[src/rtl/dac_play_buf.sv]
// Playout buffer between beam_mux and one DAC: absorbs sample bursts,
// primes to a fill threshold, then plays at a fixed strobe rate.
module dac_play_buf #(
    parameter int DATA_W    = 32,
    parameter int DEPTH     = 16,
    parameter int START_LVL = 4,
    parameter int RATE_DIV  = 4
) (
    input  logic                     clk,
    input  logic                     rst,
    input  logic                     en,
    input  logic                     clr_flags,
    input  logic [DATA_W-1:0]        in_t_data,
    input  logic                     in_t_valid,
    output logic [DATA_W-1:0]        dac_data,
    output logic                     dac_stb,
    output logic [$clog2(DEPTH):0]   level,
    output logic                     playing,
    output logic                     overflow,
    output logic                     underrun
);

    localparam int AW = $clog2(DEPTH);
    localparam int LW = AW + 1;
    localparam int CW = (RATE_DIV > 1) ? $clog2(RATE_DIV) : 1;

    localparam logic [LW-1:0] FULL_LVL  = LW'(DEPTH);
    localparam logic [LW-1:0] PRIME_LVL = LW'(START_LVL);
    localparam logic [CW-1:0] CNT_MAX   = CW'(RATE_DIV - 1);

    typedef enum logic [1:0] {
        S_IDLE,
        S_PRIME,
        S_PLAY
    } state_e;

    state_e              state_q, state_d;
    logic [AW-1:0]       wr_ptr_q, wr_ptr_d;
    logic [AW-1:0]       rd_ptr_q, rd_ptr_d;
    logic [LW-1:0]       level_q, level_d;
    logic [CW-1:0]       cnt_q, cnt_d;
    logic [DATA_W-1:0]   data_q, data_d;
    logic                stb_q, stb_d;
    logic                play_q, play_d;
    logic                ovf_q, ovf_d;
    logic                udr_q, udr_d;

    logic [DATA_W-1:0]   mem_q [DEPTH];

    logic full;
    logic empty;
    logic wr_en;
    logic drop;
    logic tick;
    logic rd_en;
    logic starve;

    // Full/empty come from the registered level, so a same-cycle
    // read never rescues a write and a same-cycle write never
    // rescues a starved tick.
    always_comb begin
        full   = (level_q == FULL_LVL);
        empty  = (level_q == '0);
        wr_en  = in_t_valid && !full;
        drop   = in_t_valid && full;
        tick   = (state_q == S_PLAY) && en && (cnt_q == CNT_MAX);
        rd_en  = tick && !empty;
        starve = tick && empty;
    end

    always_comb begin
        wr_ptr_d = wr_ptr_q + AW'(wr_en);
        rd_ptr_d = rd_ptr_q + AW'(rd_en);
        level_d  = level_q + LW'(wr_en) - LW'(rd_en);

        state_d = state_q;
        cnt_d   = cnt_q;
        if (!en) begin
            state_d = S_IDLE;
            cnt_d   = '0;
        end else begin
            unique case (state_q)
                S_IDLE: begin
                    state_d = S_PRIME;
                end
                S_PRIME: begin
                    if (level_q >= PRIME_LVL) begin
                        state_d = S_PLAY;
                        cnt_d   = '0;
                    end
                end
                S_PLAY: begin
                    cnt_d = (cnt_q == CNT_MAX) ? '0 : cnt_q + CW'(1);
                    if (starve) begin
                        state_d = S_PRIME;
                    end
                end
                default: begin
                    state_d = S_IDLE;
                    cnt_d   = '0;
                end
            endcase
        end

        if (rd_en) begin
            data_d = mem_q[rd_ptr_q];
        end else if (starve) begin
            data_d = '0;
        end else begin
            data_d = data_q;
        end

        stb_d  = tick;
        play_d = (state_d == S_PLAY);
        ovf_d  = drop | (ovf_q & ~clr_flags);
        udr_d  = starve | (udr_q & ~clr_flags);
    end

    always_ff @(posedge clk) begin
        if (!rst) begin
            state_q  <= S_IDLE;
            wr_ptr_q <= '0;
            rd_ptr_q <= '0;
            level_q  <= '0;
            cnt_q    <= '0;
            data_q   <= '0;
            stb_q    <= 1'b0;
            play_q   <= 1'b0;
            ovf_q    <= 1'b0;
            udr_q    <= 1'b0;
        end else begin
            state_q  <= state_d;
            wr_ptr_q <= wr_ptr_d;
            rd_ptr_q <= rd_ptr_d;
            level_q  <= level_d;
            cnt_q    <= cnt_d;
            data_q   <= data_d;
            stb_q    <= stb_d;
            play_q   <= play_d;
            ovf_q    <= ovf_d;
            udr_q    <= udr_d;
        end
    end

    // Storage needs no reset; the pointers define what is valid.
    always_ff @(posedge clk) begin
        if (wr_en) begin
            mem_q[wr_ptr_q] <= in_t_data;
        end
    end

    assign dac_data = data_q;
    assign dac_stb  = stb_q;
    assign level    = level_q;
    assign playing  = play_q;
    assign overflow = ovf_q;
    assign underrun = udr_q;

endmodule

[config.mk]
export PLATFORM = ihp-sg13g2
export DESIGN_NAME = dac_play_buf
export DESIGN_NICKNAME = d
export VERILOG_FILES = /design/src/rtl/dac_play_buf.sv
export SDC_FILE = /design/constraint.sdc
export NUM_CORES = 1
export LEC_CHECK = 0
export ABC_AREA = 1
export BUFFER_PORTS_ARGS = -buffer_cell sg13g2_buf_2
export CAP_MARGIN = 40
export CORE_ASPECT_RATIO = 0.8
export CORE_MARGIN = 20
export CORE_UTILIZATION = 45
export CTS_CLUSTER_DIAMETER = 100
export DETAILED_ROUTE_END_ITERATION = 7
export PLACE_DENSITY_LB_ADDON = 0.25
export SETUP_SLACK_MARGIN = 0.5
export SKIP_LAST_GASP = 1
export SYNTH_ARGS = -nofsm -noshare
export SYNTH_HDL_FRONTEND = slang
export SYNTH_SLANG_ARGS = --single-unit
[constraint.sdc]
create_clock -name clk -period 1.85 [get_ports clk]
set_clock_uncertainty 0.15 [all_clocks]
set_input_delay 0.4625 -clock clk [delete_from_list [all_inputs] [get_ports clk]]
set_output_delay 0.4625 -clock clk [all_outputs]
set_load 0.05 [all_outputs]
==> reports/results.txt, run 1 <==
routed via count -> 25000
Setup CP Type -> reg2reg
Fin. Hold Viols -> 0
internal power -> 26200 uW
Placed Area -> 54200 sq um
synthesized area per cell -> 16.7 sq um
diode count -> 0
FF+latch count, synth -> 564
hold_ws -> 0.134 ns
Syn-to-layout area delta -> 49.7%
# setup viols final -> 0
FF-to-FF Start -> level[0]
Avg WL per Cell -> 31.4 um
startpoint types -> flip-flop
Tapcells -> 0
FP Rows -> 77
CTS tree -> built
CTS hold repair buffers -> 0
top post-synthesis cells by area -> dfrbpq_1 56%, nand2_1 12%, o21ai_1 10%, a21oi_1 5.7%, buf_8 3.3%
Initial Util -> 45.7%
drt pass-1 iters -> 5
cells after synthesis -> 2935
P_leak -> 2.91 uW
Worst Setup SP -> level[0]
vias in the first global route -> 23100
Core Box Area -> 107000 sq um
I/O pin cnt -> 78
Clk pwr share -> 36.5%
FF-to-FF setup slack -> 0.16 ns
post-route ant nets -> 0
Synthesis Warnings -> 1
status -> finished with violations
Pwr Density -> 431 nW/um^2
Achievable Freq -> 593 MHz
largest net degree at the start of global routing -> 17
R2R depth -> 13
gr ovfl total -> 0
die area -> 137000 sq um
clock-pin slew on the worst setup and hold paths -> 0.03 ns
Yosys cell types -> 31
register area share after synthesis -> 56.5%
Sw Share -> 17.0%
worst min path class -> reg2reg
Placer Congestion -> 0.454
crit-path max FO -> 6
Psw -> 5350 uW
setup_tns -> 0 ns
crit path DAT -> 1.71 ns
final WL -> 128000 um
count leader, synth -> nand2_1
share of cells above drive strength 1 -> 26.3%
cell area after synthesis -> 48900 sq um
Worst Path Buf+Inv -> 7
Top delay family on crit path -> buffers and inverters
DRC -> 0
Yosys top cell area share -> 56.5%
Max Cap Viol -> 0
PortBufs -> 77
Comb power frac -> 6.3%
Total Power -> 31500 uW
minimum clock period -> 1.69 ns
CTS buffer count -> 88
initial antenna violation count -> 0
crit path cell chain -> inv_4 > nand4_1 > buf_1 > nand2_2 > nor2_2 > inv_2 > nor2_2 > buf_8 > nand2_2 > buf_8 > buf_16 > buf_16 > o21ai_1
max-slew violations -> 0
top post-synthesis cells by count -> 781 x nand2_1, 564 x dfrbpq_1, 561 x o21ai_1, 309 x a21oi_1, 137 x buf_1
failing checks -> max-fanout violations
die width -> 409 um
placed cell count -> 3746
maximum vdd drop -> 12.1 mV
CP endpoint kind -> flip-flop
Detailed Route Iter0 Violations -> 1704
CTS max path bufs -> 3
max-fanout violation count -> 1
crit path max-delay cell type -> dfrbpq_2
finished layout cell area -> 73200 sq um
period utilization -> 91.1%
DR vias/cell -> 6.14
root buffer cell -> buf_16
unrepaired setup endpoints after global routing -> true
CP Depth -> 13
critical path required time -> 1.87 ns
global-route wire length before repair -> 165000 um
Die H -> 335 um
Worst path max stage delay -> 0.22 ns
Synth area leader -> dfrbpq_1
Worst Max-Slew Pin Slew -> 0.346 ns
R2R Path End -> mem_q[7][16]
sequential power share -> 57.3%
Worst-Skew Late Latency -> 0.34 ns
Main synth FF type -> dfrbpq_1
# nets final -> 4103
DP HPWL -> 76900 um
Slew headroom -> 86.2%
Worst Setup EP -> mem_q[7][16]
H-tree levels -> 4
GRT Overall Usage -> 10.2%
clock tree sinks -> 564
Layout Cells excl Fill -> 4074
final cells by class:
class                   instances  area, sq um
fillers                      4434        33900
clock buffers                  97         4400
repair buffers                746        17800
inverters                     127          767
flip-flops and latches        564        27700
clock inverters                 1         10.9
multi-input cells            1975        18500
tie cells                     564         4090
worst min path at each step:
stage	start	end	slack, ns	cells past startpoint
global route	in_t_data[7]	mem_q[15][7]	0.06	3
finish	mem_q[7][2]	mem_q[7][2]	0.13	2
global placement	mem_q[7][6]	mem_q[7][6]	0.13	2
detailed placement	mem_q[3][17]	mem_q[3][17]	0.13	2
CTS	in_t_data[18]	mem_q[15][18]	0.07	3
floorplan	mem_q[9][3]	mem_q[9][3]	0.12	2
per-layer routing:
layer | global-route usage (%) | wire, um | vias up
Metal2 | 24.2 | 65300 | 11800
Metal1 | - | - | 12100
Metal5 | 0 | 96 | -
Metal4 | 0.0674 | 9090 | 16
Metal3 | 17.3 | 53500 | 1134
tightest hold or removal path, cell delays in order, from the launching register on:
cell and delay [ns]:
dfrbpq_1 0.17, nand2_1 0.04, o21ai_1 0.04
power groups by stage:
stage	registers, uW	clock network [uW]	logic, uW
2_1_floorplan	18000	0	1100
3_3_place_gp	18100	0	1330
3_5_place_dp	18100	0	1370
4_1_cts	18000	11500	1600
5_1_grt	18100	11900	2160
6_report	18100	11500	1980
kinds of logic after synthesis:
kind of cell	synth area share (%)
AND/OR/NAND/NOR	16.1
AO/OA/AOI/OAI	18.8
flip-flops	56.5
buffers and inverters	8.57
XOR/XNOR	0.119
other	0.0148
cells in the final DEF, fill, tap and decap left out, types with 81 or more instances in the layout:
master    count
buf_16      334
a21oi_1     229
o21ai_1     561
nand2_1     567
dfrbpq_1    532
a221oi_1     81
nand2_2     244
inv_1       115
buf_8       179
tiehi       564
buf_1       189
buf_2       116
state kept, by name, indices dropped and copies added, names as in the netlist:
register / cells
overflow: 1
level: 5
wr_ptr_q: 4
dac_stb: 1
dac_data: 32
rd_ptr_q: 4
underrun: 1
cnt_q: 2
state_q: 2
mem_q: 512
through the flow:
| step | util [%] | worst slack [ns] |
|---|---|---|
| 5_1_grt | 68.3 | 0.0670 |
| 3_5_place_dp | 50.6 | -0.0590 |
| 2_1_floorplan | - | 0.330 |
| 6_report | 68.3 | 0.165 |
| 3_3_place_gp | 50.6 | -0.0506 |
| 4_1_cts | 61.1 | 0.303 |
timing repair:
action	CTS	global route
pin swaps	65	132
setup buffers	116	114
setup endpoints to repair	585	587
gates resized for setup	807	676
Note: power is estimated with default switching activity, not from simulation.
==> run 2, diff against run 1 <==
- CELL_PAD_IN_SITES_DETAIL_PLACEMENT: default -> 1
- CELL_PAD_IN_SITES_GLOBAL_PLACEMENT: default -> 1
==> reports/results.txt, run 2 (synthesized netlist as in run 1, its figures left out) <==
startpoint types -> flip-flop
Max Cap Viol -> 0 (unchanged)
R2R depth -> 13 (unchanged)
largest net degree at the start of global routing -> 17 (unchanged)
die width -> 409 um (unchanged)
period utilization -> 98.3% (+7.2 points)
Syn-to-layout area delta -> 43.7%
CTS hold repair buffers -> 0 (unchanged)
Placed Area -> 54500 sq um (+0.62%)
I/O pin cnt -> 78 (unchanged)
hold_sp -> mem_q[4][25]
Total Power -> 31900 uW (+1.3%)
crit path max-delay cell type -> dfrbpq_2
routed via count -> 27100 (+8.4%)
Hold Path Sink -> mem_q[4][25]
GRT Overall Usage -> 12.3% (+2.0 points)
Min-Delay Path Depth -> 2 (unchanged)
diode count -> 0 (unchanged)
commonest non-fill, non-tap cell in the layout -> nand2_1
DRC -> 0 (unchanged)
most frequent cells in the layout -> 597 x nand2_1, 564 x tiehi, 561 x o21ai_1
DP HPWL -> 86700 um (+13%)
clock-pin slew on the worst setup and hold paths -> 0.03 ns (about the same)
status -> finished with violations
Worst Max-Slew Pin Slew -> 0.348 ns (+0.00126 ns)
DR WL Metal3 -> 62500 um (+17%)
FF-to-FF Start -> level[3]
crit path cell chain -> nor2_2 > buf_1 > nand4_1 > buf_2 > nand2_2 > nor2_2 > inv_2 > nor2_2 > nand2_2 > buf_2 > buf_8 > buf_1 > o21ai_1
global-route wire length before repair -> 196000 um (+19%)
crit-path max FO -> 4 (-2)
clock tree sinks -> 564 (unchanged)
critical path required time -> 1.88 ns (about the same)
Slew headroom -> 86.1% (about the same)
Die H -> 335 um (unchanged)
FP Rows -> 77 (unchanged)
# nets final -> 4075 (-0.68%)
drt pass-1 iters -> 5 (unchanged)
Worst-Skew Late Latency -> 0.34 ns (about the same)
R2R Path End -> mem_q[5][2]
Placer Congestion -> 0.458 (+0.88%)
maximum vdd drop -> 21.6 mV (+78%)
Worst path max stage delay -> 0.19 ns (-0.03 ns)
Achievable Freq -> 550 MHz (-7.3%)
Setup CP Type -> reg2reg
final WL -> 161000 um (+26%)
DR vias/cell -> 6.71 (+9.2%)
Metal2 WL -> 85000 um (+30%)
Tapcells -> 0 (unchanged)
CTS buffer count -> 88 (unchanged)
placed cell count -> 3759 (+0.35%)
post-route ant nets -> 0 (unchanged)
Fin. Hold Viols -> 0 (unchanged)
max-fanout violation count -> 1 (unchanged)
failing checks -> max-fanout violations
post-route setup slack -> 0.0312 ns (-0.133 ns)
die area -> 137000 sq um (unchanged)
Pwr Density -> 454 nW/um^2 (+5.5%)
pre-CTS setup slack -> -0.145 ns (-0.0864 ns)
H-tree levels -> 4 (unchanged)
CTS max path bufs -> 3 (unchanged)
# setup viols final -> 0 (unchanged)
Most common cell on crit path -> nor2_2
P_leak -> 2.47 uW (-15%)
Biggest register -> mem_q
Core Box Area -> 107000 sq um (unchanged)
crit path DAT -> 1.85 ns (+0.14 ns)
unrepaired setup endpoints after global routing -> true
Initial Util -> 45.7% (unchanged)
vias in the first global route -> 25500 (+10%)
share of cells above drive strength 1 -> 22.7% (-3.6 points)
worst min path class -> reg2reg
CTS tree -> built
setup_tns -> 0 ns (unchanged)
CP endpoint kind -> flip-flop
Avg WL per Cell -> 39.8 um (+27%)
root buffer cell -> buf_16
Layout Cells excl Fill -> 4046 (-0.69%)
finished layout cell area -> 70300 sq um (-4.0%)
PortBufs -> 77 (unchanged)
max-slew violations -> 0 (unchanged)
max reg flops -> 512 (unchanged)
FF-to-FF setup slack -> 0.03 ns (-0.13 ns)
initial antenna violation count -> 0 (unchanged)
Detailed Route Iter0 Violations -> 2248 (+32%)
gr ovfl total -> 0 (unchanged)
wire length on Metal4 -> 13100 um (+44%)
minimum clock period -> 1.82 ns (+0.133 ns)
-- run 2: changes by cell type in the layout (fill, tap and decap cells not counted), sizes merged --
cell,delta
buf,-28
-- run 2: cell type report --
class | instances | area [sq um]
Multi-Input combinational cell | 1975 | 18200
Clock buffer | 97 | 4400
Clock inverter | 1 | 10.9
Inverter | 127 | 762
Fill cell | 6369 | 36800
Timing Repair Buffer | 718 | 15200
Tie cell | 564 | 4090
Sequential cell | 564 | 27600
-- run 2: routing by layer --
metal   GRT usage (%)  up-vias  share of wire, %
Metal5              0        -              0.24
Metal4          0.508       40               8.1
Metal3           18.7     1462                39
Metal2           31.1    13600                53
Metal1              -    12000                 -
-- run 2: per-stage QoR --
| step | utilization (%) | hold WS (ns) |
|---|---|---|
| after floorplan | - | 0.116 |
| after global placement | 50.9 | 0.127 |
| after detailed placement | 50.9 | 0.132 |
| after CTS | 60.4 | 0.0867 |
| after global routing | 65.6 | 0.0765 |
| final | 65.6 | 0.136 |
-- run 2: where the power goes --
group	total (uW)	switching, uW	internal [uW]
Sequential	18100	448	17700
Combinational	2100	1250	845
Clock	11700	4100	7620
Total	31900	5800	26100
-- run 2: worst max path at each step --
| stage | from | to | cells past startpoint |
|---|---|---|---|
| floorplan | en | level[4] | 12 |
| global placement | en | dac_data[7] | 9 |
| detailed placement | en | dac_data[7] | 9 |
| CTS | level[2] | mem_q[15][28] | 12 |
| global route | level[3] | mem_q[5][2] | 13 |
| finish | level[3] | mem_q[5][2] | 13 |
-- run 2: what timing repair did --
action                     in CTS  in global routing
resized for setup             593                521
pin swaps                      70                 50
setup buffers                 119                 70
setup endpoints to repair     573                601
-- run 2: critical path: cells and delay by family (launching register included) --
kind,cells,cell delay (ns)
AND/OR/NAND/NOR,6,0.56
AO/OA/AOI/OAI,1,0.19
buffers and inverters,6,0.56
flip-flops,1,0.19
==> run 3, diff against run 2 <==
- GPL_TIMING_DRIVEN: default -> 0
==> reports/results.txt, run 3 (synthesized netlist as in run 1, its figures left out) <==
Tapcells -> 0 (unchanged)
max-slew violations -> 0 (unchanged)
CTS max path bufs -> 3 (unchanged)
diode count -> 0 (unchanged)
root buffer cell -> buf_16
crit path cell chain -> buf_16 > nor2_2 > nand4_1 > buf_1 > nand2_2 > buf_1 > nor2_2 > inv_2 > nor2_2 > buf_1 > buf_2 > nand2_2 > buf_8 > buf_16 > buf_16 > buf_16 > buf_8 > o21ai_1
share of cells above drive strength 1 -> 24.7% (+2.0 points)
PortBufs -> 76 (-1.3%)
sequential power share -> 55.5% (-1.2 points)
most frequent cells in the layout -> 625 x nand2_1, 564 x tiehi, 561 x o21ai_1
DRC -> 0 (unchanged)
CP Depth -> 18 (+5)
startpoint types -> flip-flop
Worst path max stage delay -> 0.21 ns (+0.02 ns)
period utilization -> 120% (+21 points)
crit path max-delay cell type -> o21ai_1
initial antenna violation count -> 1 (+1)
worst min path class -> in2reg
Most common cell on crit path -> buf_16
unrepaired setup endpoints after global routing -> true
# nets final -> 4237 (+4.0%)
gr ovfl total -> 0 (unchanged)
Max Cap Viol -> 0 (unchanged)
die width -> 409 um (unchanged)
wire length on Metal4 -> 47200 um (+260%)
DP HPWL -> 147000 um (+70%)
CTS tree -> built
H-tree levels -> 4 (unchanged)
routed via count -> 32800 (+21%)
Comb power frac -> 7.4% (+0.8 points)
crit-path max FO -> 7 (+3)
Placed Area -> 56600 sq um (+3.8%)
multi-input logic area -> 18200 sq um (+0.20%)
Detailed Route Iter0 Violations -> 4472 (+99%)
clock-pin slew on the worst setup and hold paths -> 0.03 ns (about the same)
Slew headroom -> 75.9% (-10 points)
Top delay family on crit path -> buffers and inverters
Core Box Area -> 107000 sq um (unchanged)
clock tree sinks -> 564 (unchanged)
fillers -> 6194 (-2.7%)
Achievable Freq -> 452 MHz (-18%)
Syn-to-layout area delta -> 53.0%
max reg flops -> 512 (unchanged)
Clk pwr share -> 37.1% (+0.4 points)
Fin. Hold Viols -> 0 (unchanged)
failing checks -> max-fanout violations, negative setup slack
Worst Max-Slew Pin Slew -> 0.604 ns (+0.256 ns)
largest net degree at the start of global routing -> 17 (unchanged)
Worst Path Buf+Inv -> 11 (+5)
Layout Cells excl Fill -> 4208 (+4.0%)
DR vias/cell -> 7.80 (+16%)
vias in the first global route -> 28400 (+11%)
FP Rows -> 77 (unchanged)
Placer Congestion -> 0.511 (+11%)
post-route ant nets -> 0 (unchanged)
Worst-Skew Late Latency -> 0.36 ns (+0.02 ns)
Metal2 WL -> 101000 um (+18%)
CP endpoint kind -> flip-flop
R2R depth -> 18 (+5)
Psw -> 6580 uW (+14%)
Sw Share -> 20.1% (+2.0 points)
status -> finished with violations
CTS buffer count -> 88 (unchanged)
Die H -> 335 um (unchanged)
Pwr Density -> 437 nW/um^2 (-3.7%)
post-route setup slack -> -0.363 ns (-0.395 ns)
Setup CP Type -> reg2reg
Biggest register -> mem_q
Avg WL per Cell -> 60.1 um (+51%)
final WL -> 253000 um (+57%)
I/O pin cnt -> 78 (unchanged)
GRT Overall Usage -> 20.1% (+7.8 points)
crit path DAT -> 2.24 ns (+0.39 ns)
highest metal used -> Metal5
placed cell count -> 3831 (+1.9%)
drt pass-1 iters -> 5 (unchanged)
max-fanout violation count -> 1 (unchanged)
maximum vdd drop -> 10.3 mV (-52%)
minimum clock period -> 2.21 ns (+0.395 ns)
Initial Util -> 45.7% (unchanged)
finished layout cell area -> 74900 sq um (+6.5%)
internal power -> 26100 uW (about the same)
Min-Delay Path Depth -> 3 (+1)
P_leak -> 2.25 uW (-8.7%)
sequential cell area -> 27600 sq um (about the same)
die area -> 137000 sq um (unchanged)
# setup viols final -> 471 (+471)
critical path required time -> 1.87 ns (about the same)
global-route wire length before repair -> 290000 um (+48%)
commonest non-fill, non-tap cell in the layout -> nand2_1
DR WL Metal3 -> 97600 um (+56%)
==> run 3: worst paths after layout <==
| check | start | endpoint | slack (ns) |
|---|---|---|---|
| worst min-delay path | in_t_data[27] | mem_q[15][27] | 0.14 |
| worst max-delay path | level[2] | mem_q[1][17] | -0.36 |
| worst max register to register | level[2] | mem_q[1][17] | -0.36 |
| worst min register to register | mem_q[2][28] | mem_q[2][28] | 0.14 |
==> run 3: worst min-delay path, stage by stage <==
cell and delay [ns]:
buf_2 0.07, nand2_2 0.04, o21ai_1 0.04
==> run 3: cell type report <==
type	count	area share [%]
Clock inverter	1	0.0145
Timing Repair Buffer	612	17.1
Sequential cell	564	36.9
Tie cell	564	5.47
Multi-Input combinational cell	1975	24.3
Inverter	127	0.984
Clock buffer	97	5.88
Buffer	268	9.24
==> run 3: power by group through the flow <==
stage	registers, uW	logic, uW	clock network [uW]
2_1_floorplan	18000	1100	0
3_3_place_gp	18100	1490	0
3_5_place_dp	18100	1650	0
4_1_cts	18000	1880	11500
5_1_grt	18200	2520	12400
6_report	18200	2420	12200
==> run 3: metrics by stage <==
stage                     util, %  hold WS [ns]  setup TNS, ns  total power, uW  worst slack [ns]
final                        69.9         0.135         -50.72            32700            -0.363
after global routing         69.9        0.0398        -117.01            33000            -0.418
after CTS                    64.2        0.0745         -0.223            31400           -0.0350
after detailed placement     52.8         0.131        -297.14            19800            -0.994
after global placement       51.1         0.126          -5.56            19600            -0.531
after floorplan                 -         0.116              0            19100             0.330
==> run 3: per-layer routing <==
layer	track usage, %	vias to the layer above
Metal5	0.984	-
Metal3	30.6	4014
Metal1	-	12400
Metal2	44.4	16000
Metal4	6.09	493
==> run 3: what timing repair did <==
| item | 4_1_cts | 5_1_grt |
|---|---|---|
| gates resized for setup | 852 | 532 |
| cloned | 0 | 0 |
| endpoints found under the setup margin | 588 | 601 |
| setup buffers | 146 | 131 |
| hold buffers | 0 | 0 |
| pin swaps | 73 | 130 |
